## src/rtl/mips_cpu_muldiv.sv

```systemverilog
// Iterative MULT/MULTU/DIV/DIVU unit with architectural HI/LO registers.
// One radix-2 step per cycle for WIDTH cycles, then a sign-fix cycle that writes HI/LO.
module mips_cpu_muldiv #(
  parameter int WIDTH = 32
) (
  input  logic             clk,
  input  logic             rst_n,
  input  logic             start,
  input  logic [2:0]       md_op,
  input  logic [WIDTH-1:0] op_a,
  input  logic [WIDTH-1:0] op_b,
  output logic             busy,
  output logic             done,
  output logic [WIDTH-1:0] hi,
  output logic [WIDTH-1:0] lo
);

  localparam int CW = (WIDTH > 1) ? $clog2(WIDTH) : 1;

  typedef enum logic [1:0] {S_IDLE, S_RUN, S_FIX} state_e;

  state_e               state_q, state_d;
  logic [CW-1:0]        cnt_q, cnt_d;
  logic [WIDTH-1:0]     hi_q, hi_d, lo_q, lo_d;
  logic                 done_q, done_d;
  logic [WIDTH-1:0]     mag_a_q, mag_a_d, mag_b_q, mag_b_d, raw_a_q, raw_a_d;
  logic [2*WIDTH-1:0]   acc_q, acc_d;
  logic                 is_div_q, is_div_d;
  logic                 neg_res_q, neg_res_d, neg_rem_q, neg_rem_d;
  logic                 sgn_op;
  logic [WIDTH-1:0]     abs_a, abs_b;
  logic [2*WIDTH-1:0]   prod_fix;

  function automatic logic [WIDTH-1:0] abs_if(input logic [WIDTH-1:0] v, input logic en);
    return (en && v[WIDTH-1]) ? -v : v;
  endfunction

  function automatic logic [WIDTH-1:0] neg_w(input logic [WIDTH-1:0] v, input logic en);
    return en ? -v : v;
  endfunction

  function automatic logic [2*WIDTH-1:0] neg_2w(input logic [2*WIDTH-1:0] v, input logic en);
    return en ? -v : v;
  endfunction

  // acc = {partial product, remaining multiplier bits}; shifts right each step.
  function automatic logic [2*WIDTH-1:0] mul_step(input logic [2*WIDTH-1:0] acc,
                                                  input logic [WIDTH-1:0]   m);
    logic [WIDTH:0] sum;
    sum = {1'b0, acc[2*WIDTH-1:WIDTH]} + {1'b0, (acc[0] ? m : {WIDTH{1'b0}})};
    return {sum, acc[WIDTH-1:1]};
  endfunction

  // acc = {partial remainder, dividend/quotient bits}; restoring shift-subtract.
  function automatic logic [2*WIDTH-1:0] div_step(input logic [2*WIDTH-1:0] acc,
                                                  input logic [WIDTH-1:0]   d);
    logic [WIDTH:0] rem;
    logic [WIDTH:0] diff;
    rem  = acc[2*WIDTH-1:WIDTH-1];
    diff = rem - {1'b0, d};
    if (!diff[WIDTH]) return {diff[WIDTH-1:0], acc[WIDTH-2:0], 1'b1};
    else              return {rem[WIDTH-1:0], acc[WIDTH-2:0], 1'b0};
  endfunction

  assign sgn_op   = ~md_op[0];
  assign abs_a    = abs_if(op_a, sgn_op);
  assign abs_b    = abs_if(op_b, sgn_op);
  assign prod_fix = neg_2w(acc_q, neg_res_q);

  always_comb begin
    state_d   = state_q;
    cnt_d     = cnt_q;
    hi_d      = hi_q;
    lo_d      = lo_q;
    done_d    = 1'b0;
    mag_a_d   = mag_a_q;
    mag_b_d   = mag_b_q;
    raw_a_d   = raw_a_q;
    acc_d     = acc_q;
    is_div_d  = is_div_q;
    neg_res_d = neg_res_q;
    neg_rem_d = neg_rem_q;
    case (state_q)
      S_IDLE: begin
        if (start) begin
          case (md_op)
            3'd0, 3'd1, 3'd2, 3'd3: begin
              mag_a_d   = abs_a;
              mag_b_d   = abs_b;
              raw_a_d   = op_a;
              is_div_d  = md_op[1];
              neg_res_d = sgn_op & (op_a[WIDTH-1] ^ op_b[WIDTH-1]);
              neg_rem_d = sgn_op & op_a[WIDTH-1];
              acc_d     = {{WIDTH{1'b0}}, (md_op[1] ? abs_a : abs_b)};
              cnt_d     = '0;
              state_d   = S_RUN;
            end
            3'd4:    hi_d = op_a;
            3'd5:    lo_d = op_a;
            default: ;
          endcase
        end
      end
      S_RUN: begin
        acc_d = is_div_q ? div_step(acc_q, mag_b_q) : mul_step(acc_q, mag_a_q);
        cnt_d = cnt_q + 1'b1;
        if (cnt_q == CW'(WIDTH - 1)) state_d = S_FIX;
      end
      S_FIX: begin
        state_d = S_IDLE;
        done_d  = 1'b1;
        if (!is_div_q) begin
          hi_d = prod_fix[2*WIDTH-1:WIDTH];
          lo_d = prod_fix[WIDTH-1:0];
        end else if (mag_b_q == '0) begin
          // Divide by zero reports the dividend as issued, without sign fix.
          hi_d = raw_a_q;
          lo_d = {WIDTH{1'b1}};
        end else begin
          hi_d = neg_w(acc_q[2*WIDTH-1:WIDTH], neg_rem_q);
          lo_d = neg_w(acc_q[WIDTH-1:0], neg_res_q);
        end
      end
      default: state_d = S_IDLE;
    endcase
  end

  always_ff @(posedge clk) begin
    if (!rst_n) begin
      state_q <= S_IDLE;
      cnt_q   <= '0;
      hi_q    <= '0;
      lo_q    <= '0;
      done_q  <= 1'b0;
    end else begin
      state_q <= state_d;
      cnt_q   <= cnt_d;
      hi_q    <= hi_d;
      lo_q    <= lo_d;
      done_q  <= done_d;
    end
  end

  // Datapath operand/accumulator registers carry no reset; they are loaded at accept.
  always_ff @(posedge clk) begin
    mag_a_q   <= mag_a_d;
    mag_b_q   <= mag_b_d;
    raw_a_q   <= raw_a_d;
    acc_q     <= acc_d;
    is_div_q  <= is_div_d;
    neg_res_q <= neg_res_d;
    neg_rem_q <= neg_rem_d;
  end

  assign busy = (state_q != S_IDLE);
  assign done = done_q;
  assign hi   = hi_q;
  assign lo   = lo_q;

endmodule

```

## config.mk

```make
export PLATFORM = ihp-sg13g2
export DESIGN_NAME = mips_cpu_muldiv
export DESIGN_NICKNAME = d
export VERILOG_FILES = /design/src/rtl/mips_cpu_muldiv.sv
export SDC_FILE = /design/constraint.sdc
export NUM_CORES = 1
export LEC_CHECK = 0
export BUFFER_PORTS_ARGS = -buffer_cell sg13g2_buf_4
export CAP_MARGIN = 20
export CORE_UTILIZATION = 65
export CTS_BUF_LIST = sg13g2_buf_16
export CTS_CLUSTER_SIZE = 7
export DETAILED_ROUTE_END_ITERATION = 16
export PLACE_DENSITY = 0.91
export SLEW_MARGIN = 0
export SYNTH_ARGS = -nofsm -noshare
export SYNTH_HDL_FRONTEND = slang
export SYNTH_SLANG_ARGS = --single-unit
```

## constraint.sdc

```tcl
create_clock -name clk -period 3.7 [get_ports clk]
set_input_delay 0 -clock clk [delete_from_list [all_inputs] [get_ports clk]]
set_output_delay 0 -clock clk [all_outputs]
set_load 0.005 [all_outputs]
```

# --- Yosys cells after proc, flatten, opt, wreduce, memory -nomap -nowiden ---
# Index checks and enable logic that the tools add are counted.
# Widths: inputs -> output; s select.
totals:
  output_inout_bits: 66
  word_cells: 81
  mem_bits_rw: 0
  n_memories: 0
  rom_bits: 0
  latch_bits: 0
  regBits: 235
op_classes:
  shift: 0
  div: 0
  order_cmp: 0
  multipliers: 0
  eq_ne: 13
  n_addsub: 8
  reduce_logical: 14
  n_bitwise: 4
  muxes: 30
op_table:
  columns: ["operator", "count"]
  rows:
  - ["$mux 32", 14]
  - ["$mux 64", 5]
  - ["$neg 32->32", 4]
  - ["$pmux 32 s2", 2]
  - ["$pmux 64 s2", 1]
  - ["$neg 64->64", 1]
  - ["$add 32x32->33", 1]
  - ["$sub 33x32->33", 1]
  - ["$logic_not 32->1", 1]
  - ["$reduce_and 3->1", 5]
  - ["$mux 5", 2]
  - ["$pmux 5 s2", 1]
  - ["$eq 3x2->1 const B", 2]
  - ["$eq 3x3->1 const B", 2]
  - ["$mux 2", 3]
  - ["$ne 2x1->1 const B", 3]
  - ["$reduce_bool 2->1", 3]
  - ["$add 5x1->5 const B", 1]
  - ["$eq 5x5->1 const B", 1]
  - ["$ne 2x2->1 const B", 2]
  - ["$pmux 2 s2", 1]
  - ["$reduce_or 4->1", 1]
  - ["$eq 3x1->1 const B", 1]
  - ["$logic_not 3->1", 1]
  - ["other kinds (8)", 10]

# --- Longest topological paths before layout ---
# Gate-level depths: netlist (run 1).
depth:
  ltp_word: 7
  mapped_depth: 19

# --- Least setup slack after synthesis (run 1) ---
# Ideal clock, no wire load.
synth_timing:
  kind: "register to register"
  start: "register acc_q[3]"
  end: "register hi_q[23], in the netlist hi[23]"
  period_less_slack_ns: 2.305
  t_required_ns: 3.583
  t_arrival_ns: 2.188
  stages_incl_launch_ff: 19
  path_slack_ns: 1.395
  cell_sequence: "dfrbpq_1 > buf_4 > or4_1 > buf_2 > nor4_2 > nand4_1 > nor4_2 > nand4_1 > buf_2 > nor4_2 > nand3_1 > buf_4 > or2_1 > buf_4 > o21ai_1 > xnor2_1 > o21ai_1 > o21ai_1 > and2_1"
synth_via:
  elab_chain_len: 4
synth_lines:
  columns: ["element", "line_no", "rtl"]
  rows:
  - ["start: declaration", "27", "logic [2*WIDTH-1:0] acc_q, acc_d;"]
  - ["start signal: assignment", "149", "acc_q <= acc_d;"]
  - ["$neg 64->64", "43", "return en ? -v : v;"]
  - ["$mux 64", "43", null]
  - ["$mux 32", "112", "if (!is_div_q) begin"]
  - ["$pmux 32 s2", "83", "case (state_q)"]
  - ["end signal: assignment", "138", "hi_q <= hi_d;"]
  - ["end: declaration", "24", "logic [WIDTH-1:0] hi_q, hi_d, lo_q, lo_d;"]
# Every way passes these cells.
# A chain may end at the register's enable or synchronous reset.

# --- Worst setup path after layout (run 1) ---
layout_timing:
  start: "input port op_b[0]"
  end: "register acc_q[31]"
layout_via:
  elab_chain_len: 6
layout_lines:
  columns: ["element", "line_no", "rtl"]
  rows:
  - ["start: declaration", "11", "input logic [WIDTH-1:0] op_b,"]
  - ["$neg 32->32", "35", "return (en && v[WIDTH-1]) ? -v : v;"]
  - ["$mux 32", "35", null]
  - ["$mux 32", "94", "acc_d = {{WIDTH{1'b0}}, (md_op[1] ? abs_a : abs_b)};"]
  - ["$mux 64", "86", "case (md_op)"]
  - ["$mux 64", "85", "if (start) begin"]
  - ["$pmux 64 s2", "83", null]
# Every way passes these cells. The select of a mux whose other input is x is not followed.

==> results of run 1 <==
worst max-delay path, cell delays in order:
cell and delay [ns]:
dlygate4sd3_1 0.37, buf_4 0.10, or4_1 0.25, nor4_2 0.19, nand4_1 0.32, or3_1 0.27, nor3_2 0.17, nor2b_1 0.31
nand4_1 0.29, or3_1 0.22, nor3_1 0.10, nor2_1 0.06, nor2b_1 0.11, o21ai_1 0.10, a221oi_1 0.46
routing by layer:
metal,global-route usage,up-vias,wire [um]
Metal1,-,9936,-
Metal2,0.416,9927,41800
Metal3,0.253,1952,40900
Metal4,0.0280,78,13000
Metal5,0.000807,-,557
cell families (layout without fill, tap and decap cells):
logic type,Yosys count,count (layout)
AOI/OAI and AO/OA,724,724
xor gates and xnor gates,253,253
buffers and inverters,483,577
DFF,234,234
muxes,74,74
other,1,234
and+or+nand+nor,1004,1004
cell type report:
class                   count  area, um2  share of cell area
clock buffers              49       2220              0.0541
flip-flops and latches    234      11500               0.279
repair buffers            414       4290               0.104
clock inverters             1       10.9            0.000265
tie cells                 234       1700              0.0413
inverters                 113        615              0.0150
multi-input cells        2055      20800               0.506
path summary, 6_finish.rpt:
check	from	endpoint	slack (ns)	depth (start not counted)
max	op_b[0]	acc_q[31]	0.34	15
min reg2reg	raw_a_q[28]	raw_a_q[28]	0.29	2
min	op_b[31]	neg_res_q	0.03	4
max reg2reg	acc_q[0]	acc_q[63]	0.57	16
power by group:
part | total (mW) | switching, mW | internal (mW)
combinational | 4.65 | 2.86 | 1.78
clock | 2.82 | 0.895 | 1.93
sequential | 4.73 | 0.546 | 4.18
state kept, by name, summed over array words and instances (netlist names):
signal / count
mag_b_q: 32
raw_a_q: 31
cnt_q: 5
done: 1
lo: 32
neg_res_q: 1
neg_rem_q: 1
acc_q: 64
state_q: 2
is_div_q: 1
mag_a_q: 32
hi: 32
timing repair:
action,CTS,global route
hold buffers,33,0
endpoints found under the hold margin,44,0
setup buffers,0,0
through the flow:
step | cell area [um2] | utilization | std cells | setup slack [ns]
after floorplan | 37400 | - | 3006 | 1.39
after global placement | 38300 | 0.711 | 3017 | 0.550
after detailed placement | 38300 | 0.711 | 3017 | 0.495
after CTS | 41100 | 0.763 | 3100 | 0.372
after global routing | 41100 | 0.763 | 3100 | 0.0958
final | 41100 | 0.763 | 3100 | 0.339
cell usage in the layout, fill, tap and decap left out, drive strengths merged:
cell / instances
nor4: 44
xnor2: 182
a21o: 29
tiehi: 234
nand3b: 13
and4: 6
dfrbpq: 234
buf: 430
a22oi: 55
and2: 46
nand4: 25
nand3: 47
dlygate4sd3: 33
nor3: 51
or3: 19
nand2: 352
a21oi: 201
nand2b: 63
nor2b: 49
mux2: 74
o21ai: 356
or2: 37
nor2: 222
or4: 15
xor2: 71
a221oi: 83
and3: 15
inv: 114
==> impl_metrics.yaml, run 1 <==
run_status:
  status: "completed"
clock_tree:
  cts_tree: "built"
  cts_buffers: 43
  clkSinkCount: 234
  cts_resized: 0
  clkTransAtPathRegs_ns: 0.03
  cts.path.max_buffers: 3
  cts-root-buf: "buf_16"
  clk_latency_ns: 0.27
  htree_levels: 3
yosys:
  synthMuxAreaShare: 0.0376
  ys_types: 33
  synthSimpleGateAreaFrac: 0.240
  synth_area_per_cell_um2: 12.9
  synth.top_cell.area_share: 0.321
  synth_area_um2: 35700
  synth_top_cell_by_area: "dfrbpq_1"
  synth-seq-cells: 234
  synth_comb_area_leader: "simple AND/OR/NAND/NOR gates"
  syn_inst: 2773
  synth_area_leaders: "dfrbpq_1, o21ai_1, xnor2_1"
  synth_flop_cell: "dfrbpq_1"
  synth_xor_area_frac: 0.103
  synthTopCellsByCount: "o21ai_1, nand2_1, buf_1"
  synth_compound_area_frac: 0.202
  ys_warn_count: 1
  seq_area_frac_synth: 0.321
  yosysMostFrequentCell: "o21ai_1"
sta:
  period_needed_ns: 3.36
  post-route-period-util: 0.908
  finalSetupTns_ns: 0
  tightest_slew_ns: 0.610
  hold_slack_ns: 0.0337
  fin_skew_ns: 0.00962
  max_freq_ghz: 0.298
  rsz0062_at_grt: "no"
  drv_fanout: 0
  relSlewSlack: 0.757
  report.final.slew_viol_count: 0
  finalSetupViolCount: 0
  hold_violations: 0
global_route:
  grt_use_total: 0.170
  grt_first_pass_wirelength_um: 145000
  grt_start_max_net_pins: 9
  antenna_found_initial: 0
  grt_pass1_vias: 20000
  grt-ovfl-total: 0
power:
  vdd_drop_max_mv: 10.2
  p_per_area_nw_per_um2: 297
  p_leak_nw: 1130
  finalPower_mw: 12.2
die:
  die_h_um: 269
  start_util: 0.663
  coreArea_um2: 53900
  row_count: 61
  die_area_um2: 72600
  die_x_um: 269
  taps: 0
  top_level_ports: 136
finish:
  fillCellCount: 2100
  drive_gt1_frac: 0.0635
  finalNetCount: 3165
  diodes: 0
  syn2layout_area_growth_pct: 15.1
placed_design:
  gp_congestion: 0.572
  portBuffers: 135
  hpwl_um: 73000
detailed_routing:
  antenna_left: 0
  vias: 21900
  first_pass_iters: 7
  drtIter0Drc: 2678
  viasPerCell: 7.06
  wl_per_cell_um: 31.1
  route.detailed.drc: 0
  wirelength_um: 96300
job:
  drv_cap: 0
critical_path:
  required_ns: 3.68
  cp.arrival_ns: 3.35
  start_kind: "primary input"
  worst-path-max-fanout: 7
  endpoint_kind: "flop"
  worstSetupPathType: "in2reg"
min_path:
  worstHoldPathType: "in2reg"
Power figures use the tool's default switching activity.
==> run 2, diff against run 1 <==
--- a/config.mk
+++ b/config.mk
@@ -5,7 +5,7 @@
 export SDC_FILE = /design/constraint.sdc
 export NUM_CORES = 1
 export LEC_CHECK = 0
-export BUFFER_PORTS_ARGS = -buffer_cell sg13g2_buf_4
+export BUFFER_PORTS_ARGS = -buffer_cell sg13g2_buf_1
 export CAP_MARGIN = 20
 export CORE_UTILIZATION = 65
 export CTS_BUF_LIST = sg13g2_buf_16
==> run 2 against run 1 <==
Non-clock buffer count decreased by 15. Setup slack improved by 0.20 ns. Sequential cell count unchanged. Highest routed layer unchanged. Count of clock-buffer cells in the layout unchanged.
==> impl_metrics.yaml, run 2 (synthesized netlist as in run 1, its figures left out) <==
sta:
  rsz0062_at_grt: "no"
  max_freq_ghz: 0.317
  tightest_slew_ns: 0.833
  finalSetupTns_ns: 0
  period_needed_ns: 3.16
  fin_skew_ns: 0.0108
  drv_fanout: 0
  report.final.slew_viol_count: 0
  finalSetupViolCount: 0
  hold_violations: 0
  relSlewSlack: 0.668
  post-route-period-util: 0.853
critical_path:
  reg2reg_setup_slack_ns: 0.54
  worst-path-max-fanout: 8
  cp_num_cells: 13
  start_kind: "flop"
  slowest_delay_ns: 0.38
  critPathBufInv: 3
  reg2reg_depth: 13
  cp.arrival_ns: 3.27
  slowest_stage: "nand4_1"
  critical_path.cell_chain: "or4_1 > nor4_2 > nand4_1 > nor4_2 > nand4_1 > nor4_2 > nand3_1 > buf_1 > buf_1 > buf_1 > o21ai_1 > xnor2_1 > a221oi_1"
  critical-path-top-delay-family: "simple AND/OR/NAND/NOR gates"
  endpoint_kind: "flop"
  worstSetupPathType: "reg2reg"
  required_ns: 3.81
global_route:
  grt_start_max_net_pins: 9
  grt_use_total: 0.167
  grt_first_pass_wirelength_um: 143000
  grt_pass1_vias: 20100
  antenna_found_initial: 0
  grt-ovfl-total: 0
clock_tree:
  clk_latency_ns: 0.27
  cts_buffers: 43
  clkTransAtPathRegs_ns: 0.03
  cts-root-buf: "buf_16"
  cts_resized: 0
  postCtsSetupBuffers: 0
  htree_levels: 3
  cts.path.max_buffers: 3
  cts_tree: "built"
  cts_hold_buf: 14
  clkSinkCount: 234
job:
  drv_cap: 0
finish:
  finalNetCount: 3150
  diodes: 0
  multiInputGateArea_um2: 20800
  fillCellCount: 2247
  syn2layout_area_growth_pct: 11.5
  layout.area.seq_um2: 11500
  top_register: "acc_q"
  drive_gt1_frac: 0.0198
  largest_reg_flops: 64
  final_cell_mix: "buf_1, o21ai_1, nand2_1, dfrbpq_1, tiehi"
  final_common_cell: "buf_1"
power:
  p_per_area_nw_per_um2: 305
  vdd_drop_max_mv: 7.30
  p_leak_nw: 1160
  finalPower_mw: 12.2
detailed_routing:
  vias: 22000
  wirelength_um: 94400
  drtIter0Drc: 2695
  first_pass_iters: 6
  antenna_left: 0
  route.detailed.drc: 0
  wl_per_cell_um: 30.6
  viasPerCell: 7.12
die:
  coreArea_um2: 53900
  start_util: 0.663
  die_x_um: 269
  row_count: 61
  die_h_um: 269
  top_level_ports: 136
  taps: 0
  die_area_um2: 72600
min_path:
  hold_path_depth: 2
  worstHoldPathType: "in2reg"
run_status:
  status: "completed"
placed_design:
  portBuffers: 135
  hpwl_um: 72200
  gp_congestion: 0.552
[run 2: area by class of cell]
| cell class | instances | area share |
|---|---|---|
| multi-input combinational | 2055 | 0.522 |
| sequential | 234 | 0.288 |
| timing repair buffer | 399 | 0.0759 |
| clock buffer | 49 | 0.0558 |
| tie | 234 | 0.0426 |
| inverter | 113 | 0.0154 |
| clock inverter | 1 | 0.000273 |
[run 2: routing by layer]
layer / vias to the layer above / routed length [um] / GRT usage
Metal2: 9921 / 40900 / 0.405
Metal1: 9884 / - / -
Metal5: - / 930 / 0.00123
Metal3: 2039 / 39500 / 0.249
Metal4: 132 / 13100 / 0.0303
[run 2: path summary, 6_finish.rpt]
path,startpoint,end
worst min register to register,raw_a_q[7],raw_a_q[7]
worst min-delay path,op_a[6],raw_a_q[6]
worst max register to register,acc_q[0],hi[3]
worst max-delay path,acc_q[0],hi[3]
[run 2: worst reg2reg max path, stage by stage (launching register included)]
cell      delay [ns]
dfrbpq_1        0.23
or4_1           0.29
nor4_2          0.17
nand4_1         0.25
nor4_2          0.18
nand4_1         0.38
nor4_2          0.25
nand3_1         0.25
buf_1           0.21
buf_1           0.16
buf_1           0.18
o21ai_1         0.19
xnor2_1         0.12
a221oi_1        0.15
[run 2: stage by stage]
step | util | area [um2] | hold WS, ns | cells | worst slack (ns)
after detailed placement | 0.694 | 37400 | 0.228 | 3021 | 0.703
final | 0.739 | 39800 | 0.0356 | 3085 | 0.543
after CTS | 0.739 | 39800 | 0.00193 | 3085 | 0.669
after global routing | 0.739 | 39800 | 0.000823 | 3085 | 0.312
after global placement | 0.694 | 37400 | 0.229 | 3021 | 0.793
after floorplan | - | 37400 | 0.132 | 3006 | 1.39
[run 2: power by group]
group | switching, mW | internal [mW]
Combinational | 2.86 | 1.74
Sequential | 0.541 | 4.18
Clock | 0.902 | 1.93
Total | 4.30 | 7.85
==> run 3, diff against run 2 <==
--- a/config.mk
+++ b/config.mk
@@ -8,10 +8,12 @@
 export BUFFER_PORTS_ARGS = -buffer_cell sg13g2_buf_1
 export CAP_MARGIN = 20
 export CORE_UTILIZATION = 65
-export CTS_BUF_LIST = sg13g2_buf_16
+export CTS_BUF_LIST = sg13g2_buf_4
 export CTS_CLUSTER_SIZE = 7
 export DETAILED_ROUTE_END_ITERATION = 16
+export HOLD_SLACK_MARGIN = 0.03
 export PLACE_DENSITY = 0.91
+export REMOVE_ABC_BUFFERS = 1
 export SLEW_MARGIN = 0
 export SYNTH_ARGS = -nofsm -noshare
 export SYNTH_HDL_FRONTEND = slang
==> run 3 against run 2 <==
Combinational power barely moved. Register-to-register slack about the same. Setup slack improved by 0.00057 ns. Sequential cell count unchanged. Cell count is 2.5% higher. Total power decreased by 13%. First-iteration DRC count is 5.5% higher. Critical path depth decreased by 1. Fmax hardly changed. Global-route usage about the same. Die area is the same. Critical endpoint is now hi[5]. Largest cell class unchanged. Largest power group unchanged.
==> impl_metrics.yaml, run 3 (synthesized netlist as in run 1, its figures left out) <==
run_status:
  status: "completed"
die:
  top_level_ports: 136
  die_x_um: 269
  start_util: 0.663
  row_count: 61
  taps: 0
  coreArea_um2: 53900
  die_h_um: 269
  die_area_um2: 72600
global_route:
  grt-ovfl-total: 0
  antenna_found_initial: 0
  grt_use_total: 0.167
  grt_start_max_net_pins: 9
  grt_first_pass_wirelength_um: 143000
  grt_pass1_vias: 20000
critical_path:
  endpoint_kind: "flop"
  worstSetupPathType: "reg2reg"
  slowest_stage: "nand3_1"
  required_ns: 3.93
  reg2reg_depth: 12
  start_kind: "flop"
  worst-path-max-fanout: 8
  critical_path.cell_chain: "or4_1 > nor4_2 > nand4_1 > nor4_2 > nand4_1 > nor4_2 > nand3_1 > buf_1 > buf_1 > o21ai_1 > xnor2_1 > a221oi_1"
  reg2reg_setup_slack_ns: 0.54
  r2r_start: "acc_q[0]"
  crit_top_cell: "nor4_2"
  endpoint: "hi[5]"
  cp.arrival_ns: 3.38
  slowest_delay_ns: 0.36
  critPathLaunch: "acc_q[0]"
  r2r-end: "hi[5]"
sta:
  period_needed_ns: 3.16
  max_freq_ghz: 0.317
  hold_slack_ns: 0.0669
  final.setup.worst_slack_ns: 0.543
  finalSetupViolCount: 0
  report.final.slew_viol_count: 0
  drv_fanout: 0
  finalSetupTns_ns: 0
  hold_violations: 0
  relSlewSlack: 0.643
  rsz0062_at_grt: "no"
  post-route-period-util: 0.853
  tightest_slew_ns: 0.895
  fin_skew_ns: 0.0214
finish:
  largest_reg_flops: 64
  top_register: "acc_q"
  layout.area.seq_um2: 11500
  final_cell_mix: "buf_1, o21ai_1, nand2_1, dfrbpq_1, tiehi"
  finalNetCount: 3203
  multiInputGateArea_um2: 20800
  syn2layout_area_growth_pct: 10.4
  drive_gt1_frac: 0.0253
  fillCellCount: 2315
  diodes: 0
  final-instance-count-excl-fill: 3162
  final_common_cell: "buf_1"
  final_area_um2: 39400
detailed_routing:
  metal3_length_um: 38900
  antenna_left: 0
  wl_metal4_um: 14800
  wirelength_um: 95400
  drtIter0Drc: 2843
  first_pass_iters: 6
  vias: 22100
  wl_metal2_um: 41300
  wl_per_cell_um: 30.2
  route.detailed.drc: 0
  viasPerCell: 6.98
min_path:
  min_from: "start"
  worstHoldPathType: "in2reg"
placed_design:
  postPlaceCellArea_um2: 37300
  hpwl_um: 72400
  numPlacedInstances: 3012
  gp_congestion: 0.576
  portBuffers: 135
  place_ws_ns: 0.736
power:
  vdd_drop_max_mv: 11.0
  p_leak_nw: 1160
  p_per_area_nw_per_um2: 269
clock_tree:
  clkTransAtPathRegs_ns: 0.06
  clk_latency_ns: 0.41
  htree_levels: 3
  cts-root-buf: "buf_4"
  cts_tree: "built"
  cts_resized: 0
  cts.path.max_buffers: 3
  clkSinkCount: 234
  cts_buffers: 51
job:
  drv_cap: 0
-- run 3: cell types whose count changed in the layout (fill, tap and decap cells not counted) --
cell / change
buf_4: +57
buf_1: -9
inv_2: +9
inv_4: +2
dlygate4sd3_1: +54
inv_1: +13
buf_16: -49
-- run 3: metrics by stage --
stage           util  power [mW]
2_1_floorplan      -        7.70
3_5_place_dp   0.692        8.98
3_3_place_gp   0.692        8.74
4_1_cts        0.731        10.3
6_report       0.731        10.6
5_1_grt        0.731        11.1
-- run 3: how the worst min path moves through the flow --
stage / endpoint / slack (ns) / cells after the start
2_1_floorplan: hi[23] / 0.09 / 1
3_3_place_gp: done / 0.22 / 1
3_5_place_dp: done / 0.23 / 1
4_1_cts: mag_b_q[18] / 0.03 / 3
5_1_grt: acc_q[5] / 0.06 / 5
6_report: lo[18] / 0.07 / 6
-- run 3: final cells by class --
class	count	area share
tie cells	234	0.0431
inverters	113	0.0156
repair buffers	444	0.0974
clock buffers	57	0.0210
flip-flops and latches	234	0.291
clock inverters	25	0.00428
multi-input cells	2055	0.528
-- run 3: report_power, final --
group / internal [mW] / switching [mW]
combinational: 1.77 / 2.83
clock: 0.596 / 0.721
sequential: 4.16 / 0.527
total: 6.53 / 4.08
-- run 3: per-layer routing --
metal   vias up  GRT usage  part of all wire
Metal5        -          0            0.0041
Metal2     9912      0.409              0.43
Metal3     2041      0.241              0.41
Metal4      106     0.0387              0.16
Metal1    10000          -                 -
-- run 3: what timing repair did --
action | in CTS | in global routing
hold buffers | 66 | 2
hold endpoints to repair | 130 | 2
setup buffers | 0 | 0
-- run 3: critical path: cells and delay by family (launching register included) --
| kind | cells | cell delay [ns] |
|---|---|---|
| AOI/OAI and AO/OA | 2 | 0.40 |
| xor gates and xnor gates | 1 | 0.09 |
| buffers and inverters | 2 | 0.44 |
| DFF | 1 | 0.27 |
| and+or+nand+nor | 7 | 1.77 |
